<file path="config.mk">
export PLATFORM = ihp-sg13g2
export DESIGN_NAME = sharpen_unit
export DESIGN_NICKNAME = d
export VERILOG_FILES = /design/src/rtl/sharpen_unit.sv
export SDC_FILE = /design/constraint.sdc
export NUM_CORES = 1
export LEC_CHECK = 0
export ABC_AREA = 1
export ABC_CLOCK_PERIOD_IN_PS = 4390
export BUFFER_PORTS_ARGS = -buffer_cell sg13g2_buf_2
export CAP_MARGIN = 20
export CORE_AREA = 18 18 104 107
export CTS_CLUSTER_DIAMETER = 120
export DETAILED_ROUTE_END_ITERATION = 8
export DIE_AREA = 0 0 122 125
export GPL_TIMING_DRIVEN = 0
export PLACE_DENSITY = 0.88
export SKIP_CTS_REPAIR_TIMING = 1
export SLEW_MARGIN = 10
export SYNTH_ARGS = -nofsm -noshare
export SYNTH_HDL_FRONTEND = slang
export SYNTH_SLANG_ARGS = --single-unit
export TNS_END_PERCENT = 5
</file>
<file path="constraint.sdc">
create_clock -name CLK -period 4.39 [get_ports CLK]
set_clock_uncertainty 0.1 [all_clocks]
set_input_delay 0.2195 -clock CLK [delete_from_list [all_inputs] [get_ports CLK]]
set_output_delay 0.2195 -clock CLK [all_outputs]
set_load 0.02 [all_outputs]
</file>
<file path="src/rtl/sharpen_unit.sv">
// sharpen_unit: accumulates a 3x3 window with a Laplacian-style sharpen kernel.
// The centre tap has weight +CENTER_W, the edge taps -1 and the corner taps 0.
// The sum is clamped to 0..255 and tagged with a DLX destination register index.
module sharpen_unit #(
    parameter int CENTER_W = 5  // unsigned centre-tap weight, legal 1..7
) (
    input  logic       CLK,
    input  logic       RST_N,
    input  logic       START,
    input  logic [4:0] RD_IN,
    input  logic       PIX_VALID,
    input  logic [7:0] PIX,
    output logic       PIX_READY,
    output logic       BUSY,
    output logic       DONE,
    output logic [7:0] RESULT,
    output logic [4:0] RD_OUT
);

    typedef enum logic [1:0] {
        IDLE = 2'd0,
        LOAD = 2'd1,
        CALC = 2'd2,
        FIN  = 2'd3
    } state_t;

    state_t      state_q,  state_d;
    logic [3:0]  cnt_q,    cnt_d;
    logic [11:0] acc_q,    acc_d;     // two's-complement sum of weighted taps
    logic [7:0]  result_q, result_d;
    logic [4:0]  rd_q,     rd_d;

    logic        accept;
    logic [11:0] pix_ext;
    logic [11:0] term;
    logic [7:0]  clamped;

    assign accept  = (state_q == LOAD) && PIX_VALID;
    assign pix_ext = {4'b0000, PIX};

    // Weighted contribution of the pixel currently offered, by raster index.
    always_comb begin
        // NOTE: every signal written in always_comb gets a default first, so no path can infer a latch.
        term = 12'd0;
        case (cnt_q)
            4'd4:                   term = pix_ext * 12'(CENTER_W);
            4'd1, 4'd3, 4'd5, 4'd7: term = 12'd0 - pix_ext;
            default:                term = 12'd0;
        endcase
    end

    // Saturate the signed accumulator into an unsigned 8-bit pixel.
    always_comb begin
        clamped = acc_q[7:0];
        if (acc_q[11]) begin
            clamped = 8'h00;
        end else if (|acc_q[10:8]) begin
            clamped = 8'hFF;
        end
    end

    // Next-state and datapath updates for the IDLE/LOAD/CALC/FIN sequence.
    always_comb begin
        state_d  = state_q;
        cnt_d    = cnt_q;
        acc_d    = acc_q;
        result_d = result_q;
        rd_d     = rd_q;
        case (state_q)
            IDLE: begin
                if (START) begin
                    rd_d    = RD_IN;
                    acc_d   = 12'd0;
                    cnt_d   = 4'd0;
                    state_d = LOAD;
                end
            end
            LOAD: begin
                // START is deliberately not looked at here: BUSY is high.
                if (accept) begin
                    acc_d = acc_q + term;
                    cnt_d = cnt_q + 4'd1;
                    if (cnt_q == 4'd8) begin
                        state_d = CALC;
                    end
                end
            end
            CALC: begin
                result_d = clamped;
                state_d  = FIN;
            end
            FIN: begin
                state_d = IDLE;
            end
            default: begin
                state_d = IDLE;
            end
        endcase
    end

    // State and datapath registers; reset discards any partial window.
    always_ff @(posedge CLK or negedge RST_N) begin
        if (!RST_N) begin
            state_q  <= IDLE;
            cnt_q    <= 4'd0;
            acc_q    <= 12'd0;
            result_q <= 8'd0;
            rd_q     <= 5'd0;
        end else begin
            // NOTE: sequential state uses non-blocking assignments so every flop samples pre-edge values.
            state_q  <= state_d;
            cnt_q    <= cnt_d;
            acc_q    <= acc_d;
            result_q <= result_d;
            rd_q     <= rd_d;
        end
    end

    // Status strobes decode straight from the state register, so reset clears them at once.
    assign PIX_READY = (state_q == LOAD);
    assign BUSY      = (state_q != IDLE);
    assign DONE      = (state_q == FIN);
    assign RESULT    = result_q;
    assign RD_OUT    = rd_q;

endmodule

</file>
==> metrics.csv, run 1 <==
stage,metric,value,unit
outcome,outcome,"complete, no violations",
route,WL Metal4,234,µm
global_route,first-pass GRT wire length,12290,µm
setup_path,crit-path max cell delay,0.23,ns
worst_hold_path,Worst Hold Class,input port to register,
global_route,largest net degree at the start of global routing,9,
place,Detailed Place HPWL,5908,µm
layout,"commonest non-fill, non-tap cells in the layout","nand2_1, inv_1, o21ai_1",
setup_path,"Slowest-stage cell, CP",dfrbpq_1,
setup_path,arrival time worst endpoint,2.00,ns
timing,Worst slew margin,0.8431,
route,highest routed layer,Metal4,
setup_path,Crit Path Category,register to register,
timing,Tmin final,2.010,ns
floorplanning,Tapcells,0,
power,peak supply drop,2.169,mV
logic_synthesis,mux share of post-synthesis cell area,0.02195,
floorplanning,die width,122,µm
power,power per cell area,306.5,nW/µm²
timing,setup TNS,0,ns
logic_synthesis,Seq cells post-synth,31,
clocking,CTS max path bufs,2,
place,dpl ws,2.401,ns
route,final wirelength,7189,µm
route,routed len/inst,19.27,µm
clocking,H-Tree Depth,3,
floorplanning,Die Ht,125,µm
logic_synthesis,XOR/XNOR share of the synthesized area,0.04214,
logic_synthesis,simple-gate portion of the synthesized area,0.3477,
setup_path,CP Launch Type,register,
clocking,Clock transition at path regs,0.04,ns
logic_synthesis,YS warnings,1,
route,Via density,5.834,
logic_synthesis,post-synth top area share,0.3674,
clocking,# clock sinks,31,
logic_synthesis,post-synthesis sequential area ratio,0.3674,
clocking,CTS tree,done,
route,Metal3 wire len,2944,µm
route,wl on Metal2,4010,µm
timing,Fin. Hold Viols,0,
global_route,initial antenna violation count,0,
route,post-route ant nets,0,
timing,f_max,0.4975,GHz
clocking,Num CTS Buffers,9,
layout,filler instances,406,
place,dpl cell area,4465,µm²
flow_run,max cap viols,0,
clocking,root buffer cell,buf_4,
setup_path,R2R cell count,19,
global_route,total grt overflow,0,
floorplanning,Site Rows,23,
timing,worst hold slack,0.09471,ns
place,gpl congestion,0.4673,
layout,area grow syn2layout,11.33,%
logic_synthesis,syn nets,342,
timing,part of the cycle the worst path needs,0.4579,
route,DR pass1 iterations,4,
setup_path,most frequent CP cell,nand2_2,
route,Via Count,2176,
logic_synthesis,Avg Inst Size Synth,12.72,µm²
layout,"most common cell after layout, fill and taps aside",nand2_1,
setup_path,"Cell Chain, Critical Path",nor2_2 -> nand2_2 -> inv_4 -> nand3_1 -> nand2_1 -> nor2_2 -> nor2_2 -> nand3_1 -> a21oi_2 -> nand2_2 -> nand2_2 -> nand2_2 -> o21ai_1 -> nand2b_2 -> nand2b_2 -> nand2_2 -> nand2_2 -> nand2_2 -> o21ai_1,
logic_synthesis,largest family of logic cells by synthesized area,simple AND/OR/NAND/NOR gates,
setup_path,Worst path depth,19,
timing,RSZ-0062 raised after global routing,no,
layout,post-route design area,4601,µm²
setup_path,"CP delay by family, top",simple AND/OR/NAND/NOR gates,
floorplanning,Starting Density,0.5564,
global_route,total track usage,0.06912,
floorplanning,IO Pins,33,
timing,# setup viols final,0,
setup_path,critical path capture point type,register,
place,Port Buf Inserts,31,
setup_path,Buf/Inv on CP,1,
layout,number of diodes,0,
timing,Final Max Slew Viols,0,
clocking,worst skew pair latency,0.21,ns
floorplanning,die area,15250,µm²
logic_synthesis,largest area contributor in the netlist,dfrbpq_1,
route,detailed-route DRC error count,0,
logic_synthesis,Cell variety after synth,26,
layout,share of cells above drive strength 1,0.2225,
power,leakage,201.0,nW
logic_synthesis,ys flop type,dfrbpq_1,
route,Initial DRC Count,114,
timing,max-fanout violation count,0,
power,Design Power,0.001410,W
layout,Post-layout nets,391,
global_route,vias in the first global route,2162,
logic_synthesis,Synth area leaders,"dfrbpq_1, nand2_1, o21ai_1, nand3_1, inv_1",
timing,worst-margin pin slew,0.3934,ns
setup_path,Critical Path Fanout Max,7,
logic_synthesis,cells after synthesis,325,
setup_path,Crit path required time,4.37,ns
worst_hold_path,hold path cells,2,
timing,Final WS setup,2.380,ns
logic_synthesis,synthesized cell area,4133,µm²
floorplanning,Std-Cell Core Area,7428,µm²
logic_synthesis,post-synthesis compound-gate area fraction,0.1370,
==> worst paths after layout <==
path	startpoint	to	slack [ns]
setup / recovery	cnt_q[0]	acc_q[10]	2.38
hold / removal	RD_IN[0]	RD_OUT[0]	0.09
setup reg to reg	cnt_q[0]	acc_q[10]	2.38
hold reg to reg	RESULT[5]	RESULT[5]	0.20
max in group asynchronous	RST_N	RESULT[5]	3.47
min in group asynchronous	RST_N	cnt_q[2]	0.22
==> sequential cells by signal (all words and copies together) (netlist names) <==
register and cells:
cnt_q 4, acc_q 12, RD_OUT 5, state_q 2
RESULT 8
==> worst reg2reg max path: stages, from the launching register on <==
cell      delay [ns]
dfrbpq_1        0.23
nor2_2          0.13
nand2_2         0.15
inv_4           0.07
nand3_1         0.11
nand2_1         0.06
nor2_2          0.04
nor2_2          0.07
nand3_1         0.14
a21oi_2         0.12
nand2_2         0.06
nand2_2         0.04
nand2_2         0.07
o21ai_1         0.16
nand2b_2        0.08
nand2b_2        0.04
nand2_2         0.05
nand2_2         0.04
nand2_2         0.04
o21ai_1         0.08
==> metrics by stage <==
stage,std cells,util
floorplan,325,-
global placement,356,0.5943
detailed placement,363,0.6011
CTS,373,0.6194
global route,373,0.6194
finish,373,0.6194
==> synthesized netlist by cell type, types with 2 or more instances <==
cell type / count
a21oi_1: 19
a21oi_2: 2
buf_8: 2
dfrbpq_1: 31
inv_1: 47
inv_2: 2
inv_4: 2
mux2_1: 5
nand2_1: 56
nand2_2: 20
nand2b_1: 7
nand2b_2: 4
nand3_1: 31
nand3b_1: 6
nand4_1: 2
nor2_1: 21
nor2_2: 9
nor2b_2: 2
o21ai_1: 39
or2_1: 2
xnor2_1: 7
xor2_1: 5
==> layer usage <==
layer   vias up  global-route usage
Metal5        -                   0
Metal4        0            0.001801
Metal3       47              0.1010
Metal2      959              0.1816
Metal1     1170                   -
==> final cells by class <==
| class | count | area (µm²) | area share |
|---|---|---|---|
| multi-input cells | 240 | 2268 | 0.4929 |
| flip-flops and latches | 31 | 1519 | 0.3300 |
| repair buffers | 38 | 332.0 | 0.07216 |
| inverters | 51 | 292.1 | 0.06349 |
| clock buffers | 9 | 130.6 | 0.02839 |
| plain buffers | 3 | 54.43 | 0.01183 |
| clock inverters | 1 | 5.443 | 0.001183 |
==> cells by family (layout without fill, tap and decap cells) <==
logic type	count (synthesis)	count (layout)
xor+xnor	12	12
buf+inv	54	102
compound gates	61	61
mux	5	5
flops	31	31
simple gates	162	162
==> where the power goes <==
group	internal (W)	switching [W]
Clock	0.0000754	0.0000639
Sequential	0.000568	0.0000608
Combinational	0.000260	0.000381
Total	0.000904	0.000506
No activity file was read; power rests on OpenSTA's default activity.
==> run 2, diff against run 1 <==
--- a/config.mk
+++ b/config.mk
@@ -5,16 +5,16 @@
 export SDC_FILE = /design/constraint.sdc
 export NUM_CORES = 1
 export LEC_CHECK = 0
-export ABC_AREA = 1
-export ABC_CLOCK_PERIOD_IN_PS = 4390
+export ABC_AREA = 0
+export ABC_CLOCK_PERIOD_IN_PS = 1600
 export BUFFER_PORTS_ARGS = -buffer_cell sg13g2_buf_2
 export CAP_MARGIN = 20
-export CORE_AREA = 18 18 104 107
+export CORE_AREA = 18 18 111 114
 export CTS_CLUSTER_DIAMETER = 120
 export DETAILED_ROUTE_END_ITERATION = 8
-export DIE_AREA = 0 0 122 125
+export DIE_AREA = 0 0 129 132
 export GPL_TIMING_DRIVEN = 0
-export PLACE_DENSITY = 0.88
+export PLACE_DENSITY = 0.86
 export SKIP_CTS_REPAIR_TIMING = 1
 export SLEW_MARGIN = 10
 export SYNTH_ARGS = -nofsm -noshare
==> constraint.sdc (replaced) <==
create_clock -name CLK -period 1.6 [get_ports CLK]
set_clock_uncertainty 0.1 [all_clocks]
set_input_delay 0.08 -clock CLK [delete_from_list [all_inputs] [get_ports CLK]]
set_output_delay 0.08 -clock CLK [all_outputs]
set_load 0.02 [all_outputs]
==> run 2 against run 1 <==
Clock-buffer cell count is 6 higher. Global-route usage is 0.52 points higher. Power grew to 2.5 times the previous value. The run now ends with negative setup slack unresolved. Largest cell class unchanged. Cell count is 17% higher. Clock power grew to 3.2 times the previous value. Critical endpoint is now acc_q[11].
==> metrics.csv, run 2 <==
stage,metric,value,unit,change
outcome,outcome,finished with violations,,
outcome,failing checks,negative setup slack,,
setup_path,Critical Path Fanout Max,6,,-1
route,final wirelength,9649,µm,+34%
layout,share of cells above drive strength 1,0.1655,,-0.05700
floorplanning,IO Pins,33,,unchanged
route,Initial DRC Count,192,,+68%
worst_hold_path,hold path cells,3,,+1
route,Via density,6.372,,+9.2%
timing,worst-margin pin slew,0.3025,ns,-0.09097 ns
worst_hold_path,Worst Hold Class,input port to register,,
global_route,initial antenna violation count,0,,unchanged
global_route,total track usage,0.07435,,+0.005238
setup_path,register-to-register setup slack,-0.73,ns,-3.11 ns
logic_synthesis,post-synth top area share,0.3363,,-0.03113
timing,part of the cycle the worst path needs,1.455,,+0.9969
timing,Final Max Slew Viols,0,,unchanged
logic_synthesis,YS warnings,1,,unchanged
timing,RSZ-0062 raised after global routing,yes,,
worst_hold_path,Hold Crit Start,START,,
logic_synthesis,Seq cells post-synth,31,,unchanged
timing,# setup viols final,9,,+9
layout,area grow syn2layout,20.09,%,
place,Port Buf Inserts,27,,-13%
timing,Fin. Hold Viols,0,,unchanged
clocking,Clock transition at path regs,0.04,ns,about the same
layout,max reg flops,12,,unchanged
worst_hold_path,Hold Path End,state_q[0],,
logic_synthesis,largest area contributor in the netlist,dfrbpq_1,,
logic_synthesis,post-synthesis sequential area ratio,0.3363,,-0.03113
place,Detailed Place HPWL,7398,µm,+25%
floorplanning,die width,129,µm,+5.7%
floorplanning,die area,17030,µm²,+12%
clocking,H-Tree Depth,3,,unchanged
power,leakage,231.7,nW,+15%
layout,Multi-input gate area,2736,µm²,+21%
route,routed len/inst,22.18,µm,+15%
global_route,vias in the first global route,2423,,+12%
setup_path,critical path capture point type,register,,
logic_synthesis,most frequent cell after synthesis,o21ai_1,,
setup_path,RR Startpoint,cnt_q[3],,
route,detailed-route DRC error count,0,,unchanged
layout,"most common cell after layout, fill and taps aside",buf_1,,
logic_synthesis,"top cells by count, synth","o21ai_1, nor2_1, dfrbpq_1",,
power,peak supply drop,5.867,mV,+170%
logic_synthesis,Synth area leaders,"dfrbpq_1, o21ai_1, nor2_1, a21oi_1, nand2_1",,
power,power per cell area,657.7,nW/µm²,+110%
clocking,CTS max path bufs,2,,unchanged
floorplanning,Site Rows,25,,+8.7%
layout,Reg with most FFs,acc_q,,
clocking,root buffer cell,buf_4,,
setup_path,R2R cell count,13,,-6
clocking,CTS tree,done,,
setup_path,arrival time worst endpoint,2.32,ns,+0.32 ns
timing,Final WS setup,-0.7276,ns,-3.107 ns
logic_synthesis,syn nets,361,,+5.6%
logic_synthesis,cells after synthesis,344,,+5.8%
layout,number of diodes,0,,unchanged
flow_run,max cap viols,0,,unchanged
setup_path,Crit Path Category,register to register,,
logic_synthesis,Avg Inst Size Synth,13.13,µm²,+3.2%
global_route,first-pass GRT wire length,14730,µm,+20%
logic_synthesis,Cell variety after synth,32,,+23%
route,Via Count,2772,,+27%
clocking,Num CTS Buffers,9,,unchanged
floorplanning,Std-Cell Core Area,8754,µm²,+18%
layout,fin util,0.6195,,about the same
setup_path,FF-to-FF End,acc_q[11],,
timing,Tmin final,2.328,ns,+0.3175 ns
route,DR pass1 iterations,4,,unchanged
logic_synthesis,synthesized cell area,4516,µm²,+9.3%
timing,f_max,0.4296,GHz,-14%
timing,max-fanout violation count,0,,unchanged
power,Design Power,0.003567,W,+150%
logic_synthesis,ys flop type,dfrbpq_1,,
setup_path,Crit path required time,1.59,ns,-2.78 ns
clocking,worst skew pair latency,0.21,ns,about the same
route,post-route ant nets,0,,unchanged
layout,"commonest non-fill, non-tap cells in the layout","buf_1, o21ai_1, buf_2, nor2_1, nand2_1",,
floorplanning,Tapcells,0,,unchanged
setup_path,CP Launch Type,register,,
layout,Sequential Area,1524,µm²,+0.36%
place,gpl congestion,0.4576,,-2.1%
timing,Worst slew margin,0.8794,,+0.03628
layout,Post-layout nets,447,,+14%
place,dpl ws,-0.9462,ns,-3.348 ns
global_route,largest net degree at the start of global routing,9,,unchanged
timing,setup TNS,-4.331,ns,-4.331 ns
layout,filler instances,493,,+21%
floorplanning,Starting Density,0.5159,,-0.04057
global_route,total grt overflow,0,,unchanged
clocking,# clock sinks,31,,unchanged
floorplanning,Die Ht,132,µm,+5.6%
-- run 2: changes by cell type after synthesis, sizes merged, moves of 13 or more --
cell / delta
a21o: +13
inv: -28
buf: +17
nand2: -46
nand3: -24
-- run 2: kinds of logic (layout without fill, tap and decap cells) --
kind of cell              after synthesis  count (layout)  share of synthesized area
xor gates and xnor gates               14              14                    0.04500
muxes                                   7               7                    0.02813
buffers and inverters                  43             134                    0.06871
AOI/OAI and AO/OA                     103             103                     0.2314
DFF                                    31              31                     0.3363
and+or+nand+nor                       146             146                     0.2905
-- run 2: worst max-delay path, cell delays in order (launching register included) --
cell,delay [ns]
dfrbpq_2,0.21
nand2b_2,0.14
and4_1,0.11
or4_1,0.20
or4_1,0.24
or2_1,0.13
a221oi_1,0.25
o21ai_1,0.12
a22oi_1,0.10
buf_2,0.12
buf_1,0.09
mux2_2,0.20
or3_1,0.16
nand4_1,0.04
-- run 2: cell type report --
| type | instances | share of cell area |
|---|---|---|
| clock inverters | 1 | 0.001004 |
| inverters | 23 | 0.02342 |
| repair buffers | 75 | 0.1238 |
| clock buffers | 15 | 0.03212 |
| multi-input cells | 270 | 0.5045 |
| plain buffers | 20 | 0.03413 |
| flip-flops and latches | 31 | 0.2810 |
-- run 2: worst max path at each step --
| stage | slack [ns] | from | end |
|---|---|---|---|
| 2_1_floorplan | -0.44 | cnt_q[0] | acc_q[10] |
| 3_3_place_gp | -0.69 | cnt_q[3] | acc_q[11] |
| 3_5_place_dp | -0.95 | PIX[1] | acc_q[9] |
| 4_1_cts | -0.77 | cnt_q[2] | acc_q[11] |
| 5_1_grt | -0.83 | cnt_q[0] | acc_q[10] |
| 6_report | -0.73 | cnt_q[3] | acc_q[11] |
-- run 2: per-layer routing --
metal	vias up	wire length, µm	share of wire	track usage
Metal1	1418	-	-	-
Metal2	1263	5342	0.55	0.2095
Metal3	91	3841	0.40	0.09925
Metal4	0	465	0.048	0
Metal5	-	0	0	0
-- run 2: stage by stage --
step	std cells	instance area [µm²]	hold WS, ns
after floorplan	344	4518	0.07701
after global placement	371	4763	0.1744
after detailed placement	394	4930	0.1765
after CTS	410	5109	-0.04574
after global routing	435	5423	0.003894
final	435	5423	0.008660
-- run 2: where the power goes --
part | internal, W | switching [W]
logic | 0.000682 | 0.000877
registers | 0.00140 | 0.000168
clock network | 0.000249 | 0.000189
total | 0.00233 | 0.00124
==> run 3, diff against run 2 <==
--- a/config.mk
+++ b/config.mk
@@ -9,12 +9,14 @@
 export ABC_CLOCK_PERIOD_IN_PS = 1600
 export BUFFER_PORTS_ARGS = -buffer_cell sg13g2_buf_2
 export CAP_MARGIN = 20
-export CORE_AREA = 18 18 111 114
+export CELL_PAD_IN_SITES_DETAIL_PLACEMENT = 0
+export CELL_PAD_IN_SITES_GLOBAL_PLACEMENT = 2
+export CORE_AREA = 18 18 136 139
 export CTS_CLUSTER_DIAMETER = 120
 export DETAILED_ROUTE_END_ITERATION = 8
-export DIE_AREA = 0 0 129 132
+export DIE_AREA = 0 0 154 157
 export GPL_TIMING_DRIVEN = 0
-export PLACE_DENSITY = 0.86
+export PLACE_DENSITY = 0.85
 export SKIP_CTS_REPAIR_TIMING = 1
 export SLEW_MARGIN = 10
 export SYNTH_ARGS = -nofsm -noshare
==> run 3 against run 2 <==
The run still ends with negative setup slack unresolved. Non-clock buffer count increased by 7. Sequential share of layout area decreased by 0.46 points. Via count decreased by 0.47%. Critical endpoint is now acc_q[9]. Largest power group is now combinational cells.
==> metrics.csv, run 3 (synthesized netlist as in run 2, its figures left out) <==
stage,metric,value,unit,change
outcome,outcome,finished with violations,,
outcome,failing checks,negative setup slack,,
place,gpl congestion,0.4539,,-0.81%
setup_path,arrival time worst endpoint,2.31,ns,about the same
layout,Reg with most FFs,acc_q,,
clocking,CTS tree,done,,
route,DR pass1 iterations,4,,unchanged
route,Initial DRC Count,191,,-0.52%
layout,"most common cell after layout, fill and taps aside",buf_1,,
global_route,first-pass GRT wire length,16290,µm,+11%
timing,Final Max Slew Viols,0,,unchanged
floorplanning,die width,154,µm,+19%
clocking,root buffer cell,buf_4,,
timing,Final WS setup,-0.7022,ns,+0.02541 ns
timing,Worst slew margin,0.8783,,-0.001118
timing,RSZ-0062 raised after global routing,yes,,
setup_path,Crit Path Category,register to register,,
power,peak supply drop,7.019,mV,+20%
floorplanning,die area,24180,µm²,+42%
setup_path,critical path capture point type,register,,
clocking,# clock sinks,31,,unchanged
layout,Post-layout nets,454,,+1.6%
global_route,initial antenna violation count,0,,unchanged
place,Port Buf Inserts,27,,unchanged
layout,fin util,0.3996,,-0.2199
timing,setup TNS,-4.299,ns,+0.03261 ns
floorplanning,Std-Cell Core Area,13780,µm²,+57%
flow_run,max cap viols,0,,unchanged
timing,worst hold slack,0.08126,ns,+0.07260 ns
clocking,Num CTS Buffers,9,,unchanged
global_route,vias in the first global route,2654,,+9.5%
floorplanning,Starting Density,0.3277,,-0.1881
route,Via Count,2759,,-0.47%
power,power per cell area,656.0,nW/µm²,-0.25%
timing,worst-margin pin slew,0.3053,ns,+0.002804 ns
floorplanning,Site Rows,31,,+24%
layout,Multi-input gate area,2738,µm²,about the same
timing,part of the cycle the worst path needs,1.439,,-0.01588
timing,# setup viols final,8,,-1
setup_path,Critical Path Source,cnt_q[0],,
route,Via density,6.242,,-2.0%
route,detailed-route DRC error count,0,,unchanged
layout,max reg flops,12,,unchanged
route,post-route ant nets,0,,unchanged
floorplanning,Tapcells,0,,unchanged
setup_path,Critical Path Fanout Max,7,,+1
floorplanning,Die Ht,157,µm,+19%
power,leakage,534.1,nW,+130%
layout,Sequential Area,1522,µm²,-0.12%
place,Detailed Place HPWL,7884,µm,+6.6%
layout,number of diodes,0,,unchanged
setup_path,RR Startpoint,cnt_q[0],,
clocking,CTS max path bufs,2,,unchanged
place,Cell Count Post-Placement,394,,unchanged
clocking,Clock transition at path regs,0.04,ns,about the same
clocking,H-Tree Depth,3,,unchanged
layout,Layout Cells excl Fill,442,,+1.6%
timing,Tmin final,2.302,ns,-0.02541 ns
setup_path,CP Launch Type,register,,
timing,f_max,0.4344,GHz,+1.1%
route,routed len/inst,23.23,µm,+4.7%
clocking,worst skew pair latency,0.22,ns,about the same
route,final wirelength,10270,µm,+6.4%
global_route,total track usage,0.05841,,-0.01595
timing,Fin. Hold Viols,0,,unchanged
worst_hold_path,Worst Hold Class,input port to async pin,,
timing,max-fanout violation count,0,,unchanged
global_route,total grt overflow,0,,unchanged
setup_path,Crit path required time,1.61,ns,+0.02 ns
global_route,largest net degree at the start of global routing,9,,unchanged
place,dpl ws,-1.008,ns,-0.06195 ns
layout,filler instances,928,,+88%
layout,area grow syn2layout,21.94,%,
layout,"commonest non-fill, non-tap cells in the layout","buf_1, o21ai_1, buf_2, nor2_1, dfrbpq_1",,
layout,share of cells above drive strength 1,0.1697,,+0.004166
floorplanning,IO Pins,33,,unchanged
[run 3: final timing paths]
path	endpoint	slack (ns)	cells after the start
max	acc_q[9]	-0.70	16
min	RESULT[2]	0.08	2
max reg2reg	acc_q[9]	-0.70	16
min reg2reg	RESULT[5]	0.21	1
max in group asynchronous	RESULT[4]	0.99	3
min in group CLK	RESULT[5]	0.21	1
[run 3: area by class of cell]
type                       count  share of cell area
buffer                        20             0.03361
clock buffer                  15             0.03163
clock inverter                 1           0.0009885
inverter                      23             0.02273
multi-input combinational    270              0.4972
sequential                    31              0.2764
timing repair buffer          82              0.1374
[run 3: critical path, cell delays in order, from the launching register on]
cell      delay [ns]
dfrbpq_2        0.23
nor2b_2         0.15
buf_8           0.09
nor4_2          0.03
or4_1           0.22
or4_1           0.24
or2_1           0.14
a221oi_1        0.14
buf_2           0.12
o21ai_1         0.06
a22oi_1         0.08
buf_2           0.12
buf_1           0.10
a21oi_1         0.07
mux2_1          0.13
o21ai_1         0.10
o21ai_1         0.05
[run 3: power by group]
| group | switching [W] | internal [W] |
|---|---|---|
| clock network | 0.000199 | 0.000249 |
| registers | 0.000165 | 0.00140 |
| logic | 0.000882 | 0.000718 |
[run 3: stage by stage]
step	area [µm²]	power [W]
6_report	5507	0.003612
4_1_cts	5109	0.003424
2_1_floorplan	4518	0.002553
3_5_place_dp	4930	0.002967
5_1_grt	5507	0.003883
3_3_place_gp	4763	0.002895
[run 3: per-layer routing]
layer | global-route usage | wire length [µm] | up-vias
Metal5 | 0 | 0 | -
Metal4 | 0 | 449 | 0
Metal3 | 0.08868 | 4577 | 75
Metal2 | 0.1535 | 5242 | 1255
Metal1 | - | - | 1429
